File: config.mk
export PLATFORM = ihp-sg13g2
export DESIGN_NAME = eth_frame_receiver_flat
export DESIGN_NICKNAME = d
export VERILOG_FILES = /design/src/rtl/eth_frame_receiver_pkg.sv /design/src/rtl/eth_frame_receiver_if.sv /design/src/rtl/eth_frame_receiver_holdback.sv /design/src/rtl/eth_frame_receiver.sv /design/src/flat_wrapper.sv
export SDC_FILE = /design/constraint.sdc
export NUM_CORES = 1
export LEC_CHECK = 0
export BUFFER_PORTS_ARGS = -buffer_cell sg13g2_buf_4
export CORE_UTILIZATION = 47
export DETAILED_ROUTE_END_ITERATION = 8
export PLACE_DENSITY = 0.73
export SYNTH_ARGS = -nofsm -noshare
export SYNTH_HDL_FRONTEND = slang
export SYNTH_SLANG_ARGS = --single-unit
File: constraint.sdc
create_clock -name clk -period 2.3 [get_ports clk]
set_clock_uncertainty 0.05 [all_clocks]
set_input_delay 0.69 -clock clk [delete_from_list [all_inputs] [get_ports clk]]
set_output_delay 0.69 -clock clk [all_outputs]
set_load 0.01 [all_outputs]
File: src/rtl/eth_frame_receiver_pkg.sv
// Shared constants, types and the CRC-32 dibit step for the dibit Ethernet
// frame receiver. Frame-level sizes, the FCS residue and the status bit
// positions live here so the receiver and anything consuming its status
// agree on them.
package eth_frame_receiver_pkg;

   // Field sizes of an Ethernet frame, in bytes
   localparam int BYTE_LEN          = 8;
   localparam int ETH_MAC_LEN       = 6;
   localparam int ETH_ETHERTYPE_LEN = 2;
   localparam int ETH_CRC_LEN       = 4;
   localparam int ETH_HDR_LEN       = 2 * ETH_MAC_LEN + ETH_ETHERTYPE_LEN;

   // Reflected CRC-32 constants; after the FCS has been folded in, a clean
   // frame always leaves the register at the fixed residue
   localparam logic [31:0] ETH_CRC_INIT    = 32'hffffffff;
   localparam logic [31:0] ETH_CRC_POLY    = 32'hedb88320;
   localparam logic [31:0] ETH_CRC_RESIDUE = 32'hdebb20e3;

   // Bit positions inside the 3-bit status word
   localparam int ETH_RX_STATUS_CRC_ERR   = 0;
   localparam int ETH_RX_STATUS_LEN_ERR   = 1;
   localparam int ETH_RX_STATUS_ALIGN_ERR = 2;

   // Dibit values with a line-level meaning
   localparam logic [1:0] DIBIT_IDLE = 2'b00;
   localparam logic [1:0] DIBIT_PRE  = 2'b01;
   localparam logic [1:0] DIBIT_SFD  = 2'b11;

   // Status word, packed so that it lines up with the ETH_RX_STATUS_* indices
   typedef struct packed {
      logic alignErr;
      logic lenErr;
      logic crcErr;
   } rxStatus_t;

   // Fold one dibit into the CRC, bit [0] first, same step as the transmitter
   function automatic logic [31:0] crc32Dibit(input logic [31:0] crc, input logic [1:0] dibit);
      logic [31:0] c;
      c = crc;
      for (int i = 0; i < 2; i++) begin
         if (c[0] ^ dibit[i]) begin
            c = (c >> 1) ^ ETH_CRC_POLY;
         end else begin
            c = c >> 1;
         end
      end
      return c;
   endfunction

endpackage

File: src/rtl/eth_frame_receiver_if.sv
// Line-side and frame-side signals of the dibit Ethernet receiver. The
// master modport is the line source / frame consumer, the slave modport is
// the receiver itself.
interface eth_frame_receiver_if;
   import eth_frame_receiver_pkg::*;

   logic                inclk;
   logic [1:0]          in;
   logic                outclk;
   logic [BYTE_LEN-1:0] out;
   logic                done;
   logic                ok;
   logic [2:0]          status;

   modport master (
      output inclk,
      output in,
      input  outclk,
      input  out,
      input  done,
      input  ok,
      input  status
   );

   modport slave (
      input  inclk,
      input  in,
      output outclk,
      output out,
      output done,
      output ok,
      output status
   );

endinterface

File: src/rtl/eth_frame_receiver_holdback.sv
// FCS holdback for the frame receiver: a 4-entry byte shift FIFO. Bytes are
// only released once four newer bytes sit behind them, so the trailing FCS
// is still inside the FIFO when the carrier drops and is never forwarded.
module eth_rx_fcs_holdback
   import eth_frame_receiver_pkg::*;
(
   input  logic                clk,
   input  logic                rst,
   input  logic                clear_i,
   input  logic                push_i,
   input  logic [BYTE_LEN-1:0] data_i,
   output logic                emit_o,
   output logic [BYTE_LEN-1:0] emitData_o
);

   localparam int DEPTH = ETH_CRC_LEN;

   logic [BYTE_LEN-1:0] slot_q [DEPTH];
   logic [2:0]          count_q;
   logic [2:0]          count_d;
   logic                full;

   // The oldest byte leaves exactly when a new one arrives into a full FIFO
   assign full       = (count_q == 3'(DEPTH));
   assign emit_o     = push_i && full;
   assign emitData_o = slot_q[DEPTH-1];

   // Occupancy saturates at the FIFO depth; a new frame starts empty
   always_comb begin
      count_d = count_q;
      if (clear_i) begin
         count_d = '0;
      end else if (push_i && !full) begin
         count_d = count_q + 3'd1;
      end
   end

   // Newest byte enters slot 0, older bytes ripple towards the output slot
   always_ff @(posedge clk or negedge rst) begin
      if (!rst) begin
         count_q <= '0;
         for (int i = 0; i < DEPTH; i++) begin
            slot_q[i] <= '0;
         end
      end else begin
         count_q <= count_d;
         if (push_i && !clear_i) begin
            slot_q[0] <= data_i;
            for (int i = 1; i < DEPTH; i++) begin
               slot_q[i] <= slot_q[i-1];
            end
         end
      end
   end

endmodule

File: src/rtl/eth_frame_receiver.sv
// Receive side of the dibit Ethernet link. Hunts for preamble/SFD on the
// RMII-style dibit stream, rebuilds bytes LSB first, forwards dst MAC
// through payload (FCS held back and stripped), checks CRC-32, length and
// byte alignment and pulses done with ok/status at the end of each frame.
// Build option: define ETH_RX_STRIP_HEADER_EN to also suppress the 14
// header bytes so that only payload bytes are strobed out; CRC and length
// checks still cover the whole frame.
module eth_frame_receiver
   import eth_frame_receiver_pkg::*;
#(
   parameter int MAX_FRAME_LEN = 1518,
   parameter int MIN_FRAME_LEN = 64,
   parameter int PREAMBLE_MIN  = 8
) (
   input  logic clk,
   input  logic rst,
   eth_frame_receiver_if.slave bus
);

   localparam logic [2:0] WAIT_IDLE = 3'd0;
   localparam logic [2:0] IDLE      = 3'd1;
   localparam logic [2:0] PREAMBLE  = 3'd2;
   localparam logic [2:0] BODY      = 3'd3;
   localparam logic [2:0] DROP      = 3'd4;

   logic [2:0]          state_q,   state_d;
   logic [5:0]          preCnt_q,  preCnt_d;
   logic [31:0]         crc_q,     crc_d;
   logic [10:0]         byteCnt_q, byteCnt_d;
   logic [1:0]          phase_q,   phase_d;
   logic [5:0]          shift_q,   shift_d;
   logic                lenErr_q,  lenErr_d;
   logic                outclk_q,  outclk_d;
   logic [BYTE_LEN-1:0] out_q,     out_d;
   logic                done_q,    done_d;
   logic                ok_q,      ok_d;
   rxStatus_t           status_q,  status_d;

   logic [10:0]         byteCntInc;
   logic [BYTE_LEN-1:0] newByte;
   logic                lenErrNow;
   logic                stripPass;
   logic                hbClear;
   logic                hbPush;
   logic                hbEmit;
   logic [BYTE_LEN-1:0] hbEmitData;

   // Byte count as it stands once the current dibit completes a byte,
   // saturating at the counter's full scale
   assign byteCntInc = (byteCnt_q == '1) ? byteCnt_q : byteCnt_q + 11'd1;
   assign newByte    = {bus.in, shift_q};
   assign lenErrNow  = lenErr_q || (int'(byteCntInc) > MAX_FRAME_LEN);
   assign hbPush     = (state_q == BODY) && bus.inclk && (phase_q == 2'd3);

   // The byte released now is frame byte (byteCntInc - 5); header bytes are
   // those with index below ETH_HDR_LEN
`ifdef ETH_RX_STRIP_HEADER_EN
   assign stripPass = (int'(byteCntInc) > ETH_HDR_LEN + ETH_CRC_LEN);
`else
   assign stripPass = 1'b1;
`endif

   eth_rx_fcs_holdback u_holdback (
      .clk        (clk),
      .rst        (rst),
      .clear_i    (hbClear),
      .push_i     (hbPush),
      .data_i     (newByte),
      .emit_o     (hbEmit),
      .emitData_o (hbEmitData)
   );

   // Frame state machine: preamble hunt, byte assembly, CRC fold and the
   // end-of-frame verdict, all decided from the current line dibit
   always_comb begin
      state_d   = state_q;
      preCnt_d  = preCnt_q;
      crc_d     = crc_q;
      byteCnt_d = byteCnt_q;
      phase_d   = phase_q;
      shift_d   = shift_q;
      lenErr_d  = lenErr_q;
      outclk_d  = 1'b0;
      out_d     = out_q;
      done_d    = 1'b0;
      ok_d      = ok_q;
      status_d  = status_q;
      hbClear   = 1'b0;
      case (state_q)
         WAIT_IDLE: begin
            if (!bus.inclk) begin
               state_d = IDLE;
            end
         end
         IDLE: begin
            if (bus.inclk) begin
               if (bus.in == DIBIT_PRE) begin
                  state_d  = PREAMBLE;
                  preCnt_d = 6'd1;
               end else if (bus.in != DIBIT_IDLE) begin
                  state_d = DROP;
               end
            end
         end
         PREAMBLE: begin
            if (!bus.inclk) begin
               state_d = IDLE;
            end else if (bus.in == DIBIT_PRE) begin
               if (preCnt_q != '1) begin
                  preCnt_d = preCnt_q + 6'd1;
               end
            end else if ((bus.in == DIBIT_SFD) && (int'(preCnt_q) >= PREAMBLE_MIN)) begin
               state_d   = BODY;
               crc_d     = ETH_CRC_INIT;
               byteCnt_d = '0;
               phase_d   = '0;
               shift_d   = '0;
               lenErr_d  = 1'b0;
               hbClear   = 1'b1;
               ok_d      = 1'b0;
               status_d  = '0;
            end else begin
               state_d = DROP;
            end
         end
         BODY: begin
            if (bus.inclk) begin
               crc_d   = crc32Dibit(crc_q, bus.in);
               shift_d = {bus.in, shift_q[5:2]};
               phase_d = phase_q + 2'd1;
               if (phase_q == 2'd3) begin
                  byteCnt_d = byteCntInc;
                  lenErr_d  = lenErrNow;
                  if (hbEmit && !lenErrNow && stripPass) begin
                     outclk_d = 1'b1;
                     out_d    = hbEmitData;
                  end
               end
            end else begin
               status_d.alignErr = (phase_q != 2'd0);
               status_d.lenErr   = lenErr_q
                                   || (int'(byteCnt_q) < MIN_FRAME_LEN)
                                   || (int'(byteCnt_q) > MAX_FRAME_LEN);
               status_d.crcErr   = (crc_q != ETH_CRC_RESIDUE);
               ok_d              = (status_d == '0);
               done_d            = 1'b1;
               state_d           = IDLE;
            end
         end
         DROP: begin
            if (!bus.inclk) begin
               state_d = IDLE;
            end
         end
         default: begin
            state_d = WAIT_IDLE;
         end
      endcase
   end

   // State and output registers; reset discards any frame in flight and
   // waits for a quiet line before hunting again
   always_ff @(posedge clk or negedge rst) begin
      if (!rst) begin
         state_q   <= WAIT_IDLE;
         preCnt_q  <= '0;
         crc_q     <= ETH_CRC_INIT;
         byteCnt_q <= '0;
         phase_q   <= '0;
         shift_q   <= '0;
         lenErr_q  <= 1'b0;
         outclk_q  <= 1'b0;
         out_q     <= '0;
         done_q    <= 1'b0;
         ok_q      <= 1'b0;
         status_q  <= '0;
      end else begin
         state_q   <= state_d;
         preCnt_q  <= preCnt_d;
         crc_q     <= crc_d;
         byteCnt_q <= byteCnt_d;
         phase_q   <= phase_d;
         shift_q   <= shift_d;
         lenErr_q  <= lenErr_d;
         outclk_q  <= outclk_d;
         out_q     <= out_d;
         done_q    <= done_d;
         ok_q      <= ok_d;
         status_q  <= status_d;
      end
   end

   assign bus.outclk = outclk_q;
   assign bus.out    = out_q;
   assign bus.done   = done_q;
   assign bus.ok     = ok_q;
   assign bus.status = status_q;

endmodule

File: src/flat_wrapper.sv
// flat-port wrapper written by rule: the top's interface ports become plain ports
module eth_frame_receiver_flat import eth_frame_receiver_pkg::*;
#(
   parameter int MAX_FRAME_LEN = 1518,
   parameter int MIN_FRAME_LEN = 64,
   parameter int PREAMBLE_MIN  = 8
)
  (clk, rst, bus_inclk, bus_in, bus_outclk, bus_out, bus_done, bus_ok, bus_status);
  eth_frame_receiver_if bus_i ();
  input  logic clk;
  input  logic rst;
  input wire logic [$bits(bus_i.inclk)-1:0] bus_inclk;
  input wire logic [$bits(bus_i.in)-1:0] bus_in;
  output wire logic [$bits(bus_i.outclk)-1:0] bus_outclk;
  output wire logic [$bits(bus_i.out)-1:0] bus_out;
  output wire logic [$bits(bus_i.done)-1:0] bus_done;
  output wire logic [$bits(bus_i.ok)-1:0] bus_ok;
  output wire logic [$bits(bus_i.status)-1:0] bus_status;
  assign bus_i.inclk = bus_inclk;
  assign bus_i.in = bus_in;
  assign bus_outclk = bus_i.outclk;
  assign bus_out = bus_i.out;
  assign bus_done = bus_i.done;
  assign bus_ok = bus_i.ok;
  assign bus_status = bus_i.status;
  eth_frame_receiver #(.MAX_FRAME_LEN(MAX_FRAME_LEN), .MIN_FRAME_LEN(MIN_FRAME_LEN), .PREAMBLE_MIN(PREAMBLE_MIN)) u_core (.clk(clk), .rst(rst), .bus(bus_i));
endmodule
==> flow_summary.json, run 1 <==
{
  "status": "finished, violations left",
  "violations": "max-fanout violations",
  "crit_chain": "buf_4 -> nand3b_1 -> or2_1 -> buf_1 -> buf_1 -> mux2_1",
  "place_ws_ps": 414.3,
  "avgSynthCellArea_um2": 19.57,
  "core_um2": 19140,
  "fp.dieW_um": 175.9,
  "finalCritPeriodShare": 0.6877,
  "drc": 0,
  "cts_buffer_depth": 2,
  "antenna_found_initial": 0,
  "rsz0062_at_grt": "false",
  "clock-sinks": 110,
  "grt_max_degree": 17,
  "final_util": 0.5355,
  "dp_cells": 510,
  "endpoint_kind": "register",
  "crit_required_ps": 2430,
  "cts_tree": "built",
  "ys_ff_latch": 110,
  "wl_per_cell_um": 25.02,
  "initial_core_util": 0.4879,
  "critPathMostFrequentCell": "buf_1",
  "via_count": 3480,
  "crit_fanout": 8,
  "slowest_stage": "or2_1",
  "final-hold-violation-count": 0,
  "gp_congestion": 0.4512,
  "period_needed_ps": 1582,
  "clk_pin_slew_ps": 30,
  "finalWirelength_um": 13240,
  "max-cap-violations": 0,
  "firstDrtPassIters": 4,
  "drt.antenna.violating_nets": 0,
  "die_height_um": 175.9,
  "cts-resized-gates": 0,
  "cp_top_family": "buffers and inverters",
  "dpl_cell_area_um2": 9488,
  "leakagePower_nw": 627.6,
  "switching_share": 0.1725,
  "ys_seq_area_frac": 0.5772,
  "viasPerCell": 6.578,
  "startpoint_type": "input port",
  "die_area_um2": 30960,
  "hold_path_class": "reg2reg",
  "portBuffers": 18,
  "clockPowerShare": 0.312,
  "relSlewSlack": 0.8331,
  "power_frac_comb": 0.079,
  "layout-drive-gt1-share": 0.09263,
  "syn2layout_area_growth_pct": 9.755,
  "power_frac_seq": 0.609,
  "synth_cell_types": 32,
  "grt_pass1_vias": 3523,
  "worst_slack_ps": 718.4,
  "tap_cells": 0,
  "post-cts-setup-buffers": 0,
  "hold_buffers": 0,
  "power_density_nw_per_um2": 491.8,
  "ir_drop_v": 0.008446,
  "drt_first_iter_violations": 148,
  "ioPinCount": 19,
  "fin_cells": 529,
  "fanout_violations": 1,
  "p_int_mw": 4.170,
  "cts_buffers": 17,
  "clk_latency_ps": 300,
  "final_nets": 534,
  "fin_area_um2": 10250,
  "syn_area_um2": 9337,
  "grt_first_pass_wirelength_um": 22010,
  "critical_path_buf_inv_count": 3,
  "drv_slew": 0,
  "gr-usage-all-layers": 0.06073,
  "syn-num-nets": 482,
  "critPathMaxStageDelay_ps": 230,
  "fmax_ghz": 0.6323,
  "htreeDepth": 4,
  "worstMarginPinSlew_ps": 418.4,
  "yosys_warnings": 1,
  "critPathArrivalTime_ps": 1710,
  "antenna_cells": 0,
  "critical_path_class": "in2reg",
  "setup_viol_count_final": 0,
  "netlist_instances": 477,
  "timing.setup.tns_ps": 0,
  "grt_overflow": 0,
  "p_sw_mw": 0.8693,
  "hpwl_um": 9496,
  "rows": 36,
  "cts_root_buf": "buf_8"
}
==> logic make-up after synthesis <==
family	count (synthesis)	synth area share
multiplexers	40	0.07774
XOR/XNOR	24	0.03732
flip-flops	110	0.5772
AO/OA/AOI/OAI	106	0.1120
AND/OR/NAND/NOR	113	0.1139
buffers and inverters	84	0.08182
==> path summary, 6_finish.rpt <==
check | from | endpoint | slack (ps) | depth (start not counted)
setup reg to reg | u_core.preCnt_q[4]$_DFFE_PN0P_ | u_core.crc_q[9]$_DFFE_PN1P_ | 860 | 7
min in group asynchronous | rst | u_core.crc_q[26]$_DFFE_PN1P_ | 560 | 1
setup / recovery | bus_inclk | u_core.u_holdback.slot_q[17]$_DFFE_PN0P_ | 720 | 6
hold reg to reg | u_core.bus.ok$_DFFE_PN0P_ | u_core.bus.ok$_DFFE_PN0P_ | 250 | 2
hold / removal | u_core.bus.ok$_DFFE_PN0P_ | u_core.bus.ok$_DFFE_PN0P_ | 250 | 2
max in group asynchronous | rst | u_core.byteCnt_q[10]$_DFFE_PN0P_ | 1110 | 3
==> per-stage QoR <==
step / power [mW] / hold slack [ps]
after global placement: 3.467 / 243.6
after global routing: 5.212 / 273.4
final: 5.040 / 250.9
after floorplan: 3.358 / 228.8
after detailed placement: 3.494 / 245.4
after CTS: 5.074 / 255.2
==> worst reg2reg max path, delay by kind of cell (launching register included) <==
| kind | cells | stage delay (ps) |
|---|---|---|
| compound gates | 2 | 300 |
| buf+inv | 3 | 430 |
| flops | 1 | 220 |
| simple gates | 2 | 320 |
==> power groups by stage <==
| stage | clock (mW) | sequential [mW] | combinational [mW] |
|---|---|---|---|
| 6_report | 1.57 | 3.07 | 0.397 |
| 5_1_grt | 1.67 | 3.10 | 0.450 |
| 4_1_cts | 1.60 | 3.07 | 0.401 |
| 3_5_place_dp | 0 | 3.10 | 0.398 |
| 3_3_place_gp | 0 | 3.09 | 0.380 |
| 2_1_floorplan | 0 | 3.05 | 0.307 |
==> synthesized netlist by cell type (all sizes together) <==
library cell	n	area, um^2
nor4	4	43.55
buf	33	486.3
mux2	40	725.8
or2	3	27.22
xnor2	10	145.2
xor2	14	203.2
nand2b	6	54.43
nor2	23	174.2
nand3b	6	76.20
a22oi	38	412.2
or4	1	14.52
a21o	3	38.10
o21ai	46	417.3
nor3	8	108.9
inv	51	277.6
a21oi	18	163.3
nor2b	8	79.83
nand2	23	170.6
a221oi	1	14.52
dfrbpq	110	5389
and4	3	43.55
nand3	10	90.72
and3	1	12.70
nand4	7	76.20
and2	10	90.72
==> registers in the layout, indices dropped and copies added, names as in the netlist <==
| signal | flops |
|---|---|
| u_core.bus.ok | 1 |
| u_core.phase_q | 2 |
| u_core.lenErr_q | 1 |
| u_core.u_holdback.count_q | 3 |
| u_core.u_holdback.emitData_o | 8 |
| u_core.u_holdback.slot_q | 24 |
| u_core.shift_q | 6 |
| u_core.bus.outclk | 1 |
| u_core.bus.out | 8 |
| u_core.state_q | 3 |
| u_core.preCnt_q | 6 |
| u_core.byteCnt_q | 11 |
| u_core.bus.status | 3 |
| u_core.crc_q | 32 |
| u_core.bus.done | 1 |
==> area by class of cell <==
type	instances	area (um^2)
Timing Repair Buffer	66	636.9
Fill cell	992	8891
Inverter	51	277.6
Clock inverter	2	10.89
Sequential cell	110	5389
Multi-Input combinational cell	283	3184
Clock buffer	17	749.3
==> cell usage in the layout, fill, tap and decap left out, drive strengths merged <==
| cell | n |
|---|---|
| a21oi | 18 |
| nand3b | 6 |
| nand2 | 23 |
| nand3 | 10 |
| a21o | 3 |
| o21ai | 46 |
| nor4 | 4 |
| nor2 | 23 |
| nand4 | 7 |
| a221oi | 1 |
| nor2b | 8 |
| or4 | 1 |
| and2 | 10 |
| or2 | 3 |
| inv | 53 |
| and4 | 3 |
| xnor2 | 10 |
| mux2 | 40 |
| xor2 | 14 |
| a22oi | 38 |
| and3 | 1 |
| dfrbpq | 110 |
| nand2b | 6 |
| buf | 83 |
| nor3 | 8 |
==> metal layers <==
layer | vias up | GRT usage | routed length, um
Metal2 | 1581 | 0.1559 | 7075
Metal5 | - | 0 | 0
Metal4 | 0 | 0 | 323
Metal3 | 75 | 0.09376 | 5836
Metal1 | 1824 | - | -
Note: power is estimated with default switching activity, not from simulation.
==> run 2: changes to the inputs <==
--- a/config.mk
+++ b/config.mk
@@ -8,7 +8,7 @@
 export BUFFER_PORTS_ARGS = -buffer_cell sg13g2_buf_4
 export CORE_UTILIZATION = 47
 export DETAILED_ROUTE_END_ITERATION = 8
-export PLACE_DENSITY = 0.73
+export PLACE_DENSITY = 0.75
 export SYNTH_ARGS = -nofsm -noshare
 export SYNTH_HDL_FRONTEND = slang
 export SYNTH_SLANG_ARGS = --single-unit
==> constraint.sdc (replaced) <==
create_clock -name clk -period 1.4 [get_ports clk]
set_clock_uncertainty 0.05 [all_clocks]
set_input_delay 0.42 -clock clk [delete_from_list [all_inputs] [get_ports clk]]
set_output_delay 0.42 -clock clk [all_outputs]
set_load 0.01 [all_outputs]
==> run 2 against run 1 <==
  * The flow still finishes with violations (max-fanout violations)
  * Register-to-register slack lost 710 ps
  * Worst hold slack gained 1.2 ps
  * Setup slack lost 570 ps
  * Utilization grew 1.2 points
  * Clock power grew 64%
  * Flip-flop and latch count is the same
  * Critical path type is now reg2reg
  * Highest routed layer unchanged
==> flow_summary.json, run 2 (synthesis gave the netlist of run 1 again) <==
{
  "largest_reg_flops": 32,
  "rows": 36,
  "min_path_cells": 2,
  "drc": 0,
  "final_util": 0.5473,
  "crit_chain": "nor2b_1 -> nand4_1 -> nor4_1 -> buf_1 -> nand3_1 -> o21ai_1",
  "wirelength_metal2_um": 7353,
  "fanout_violations": 1,
  "cts-resized-gates": 0,
  "hpwl_um": 9878,
  "crit_required_ps": 1520,
  "leakagePower_nw": 614.9,
  "min_to": "u_core.bus.status[0]$_DFFE_PN0P_",
  "rsz0062_at_grt": "false",
  "wl_per_cell_um": 25.04,
  "status": "finished, violations left",
  "worstMarginPinSlew_ps": 430.6,
  "final_common_cell": "dfrbpq_1",
  "fp.dieW_um": 175.9,
  "reg_top3": "u_core.crc_q: 32 flops, u_core.u_holdback.slot_q: 24 flops, u_core.byteCnt_q: 11 flops",
  "cts_buffer_depth": 2,
  "relSlewSlack": 0.8283,
  "antenna_found_initial": 0,
  "final-hold-violation-count": 0,
  "hold_path_class": "reg2reg",
  "die_height_um": 175.9,
  "portBuffers": 18,
  "largest-register": "u_core.crc_q",
  "gr-usage-all-layers": 0.06124,
  "grt_first_pass_wirelength_um": 22390,
  "dp_cells": 525,
  "grt_max_degree": 17,
  "firstDrtPassIters": 4,
  "startpoint_type": "register",
  "hold_buffers": 0,
  "tap_cells": 0,
  "post-cts-setup-buffers": 0,
  "max-cap-violations": 0,
  "cts_tree": "built",
  "metal3_length_um": 5950,
  "p_sw_mw": 1.438,
  "via_count": 3582,
  "syn2layout_area_growth_pct": 12.18,
  "worstRegToRegCells": 6,
  "endpoint_kind": "register",
  "clk_latency_ps": 290,
  "holdWs_ps": 252.1,
  "drt_first_iter_violations": 153,
  "hp-start": "u_core.bus.status[0]$_DFFE_PN0P_",
  "reg2reg_from": "u_core.crc_q[29]$_DFFE_PN1P_",
  "grt_pass1_vias": 3653,
  "ir_drop_v": 0.01094,
  "ioPinCount": 19,
  "clk_pin_slew_ps": 30,
  "clock-sinks": 110,
  "fmax_ghz": 0.7990,
  "gp_congestion": 0.4485,
  "timing.setup.tns_ps": 0,
  "grt_overflow": 0,
  "slowest_stage": "nor4_1",
  "crit_fanout": 3,
  "layout_common_cells": "110 x dfrbpq_1, 53 x inv_1, 46 x o21ai_1",
  "reg2reg_slack_ps": 150,
  "drv_slew": 0,
  "initial_core_util": 0.4879,
  "finalCritPeriodShare": 0.8940,
  "clockPowerShare": 0.310,
  "final_nets": 549,
  "setup_viol_count_final": 0,
  "viasPerCell": 6.585,
  "finalWirelength_um": 13620,
  "dr_wl_metal4_um": 316,
  "drt.antenna.violating_nets": 0,
  "p_int_mw": 6.861,
  "cts_root_buf": "buf_8",
  "critical_path_class": "reg2reg",
  "cp_top_family": "simple AND/OR/NAND/NOR gates",
  "critical_path_buf_inv_count": 1,
  "fin_cells": 544,
  "r2r_end": "u_core.bus.ok$_DFFE_PN0P_",
  "violations": "max-fanout violations",
  "power_frac_comb": 0.081,
  "core_um2": 19140,
  "critPathMaxStageDelay_ps": 250,
  "cts_buffers": 17,
  "power_frac_seq": 0.609,
  "htreeDepth": 4,
  "critPathArrivalTime_ps": 1370,
  "layout-drive-gt1-share": 0.1287,
  "period_needed_ps": 1252,
  "switching_share": 0.1732,
  "power_density_nw_per_um2": 792.3,
  "die_area_um2": 30960,
  "antenna_cells": 0
}
## run 2: through the flow
| stage | area, um^2 | total power [mW] | setup WS, ps |
|---|---|---|---|
| 2_1_floorplan | 9337 | 5.517 | 27.11 |
| 3_3_place_gp | 9714 | 5.711 | -28.51 |
| 3_5_place_dp | 9714 | 5.756 | -64.64 |
| 4_1_cts | 10470 | 8.339 | 166.8 |
| 5_1_grt | 10470 | 8.568 | 68.96 |
| 6_report | 10470 | 8.299 | 148.4 |
## run 2: cell type report
type,count,area (um^2)
fillers,985,8664
clock buffers,17,749.3
flip-flops and latches,110,5389
multi-input cells,283,3184
clock inverters,2,10.89
inverters,51,277.6
repair buffers,81,863.7
## run 2: worst max-delay path by stage
stage,startpoint,endpoint,slack (ps),depth (start not counted)
floorplan,bus_inclk,u_core.bus.out[0]$_DFFE_PN0P_,30,8
global placement,bus_in[0],u_core.crc_q[26]$_DFFE_PN1P_,-30,6
detailed placement,bus_in[0],u_core.crc_q[19]$_DFFE_PN1P_,-60,6
CTS,u_core.byteCnt_q[0]$_DFFE_PN0P_,u_core.byteCnt_q[2]$_DFFE_PN0P_,170,6
global route,u_core.crc_q[29]$_DFFE_PN1P_,u_core.bus.ok$_DFFE_PN0P_,70,6
finish,u_core.crc_q[29]$_DFFE_PN1P_,u_core.bus.ok$_DFFE_PN0P_,150,6
## run 2: layer usage
metal | part of all wire | track usage | vias up
Metal5 | 0 | 0 | -
Metal4 | 0.023 | 0.0005829 | 0
Metal3 | 0.44 | 0.09724 | 82
Metal2 | 0.54 | 0.1532 | 1646
Metal1 | - | - | 1854
## run 2: power groups by stage
| stage | clock network [mW] | registers, mW | logic [mW] |
|---|---|---|---|
| after floorplan | 0 | 5.01 | 0.505 |
| after global placement | 0 | 5.07 | 0.639 |
| after detailed placement | 0 | 5.09 | 0.669 |
| after CTS | 2.62 | 5.05 | 0.675 |
| after global routing | 2.73 | 5.09 | 0.748 |
| final | 2.57 | 5.05 | 0.672 |
## run 2: worst min-delay path, stage by stage (launching register included)
cell and delay (ps):
dfrbpq_1 180, nand2_1 40, o21ai_1 50
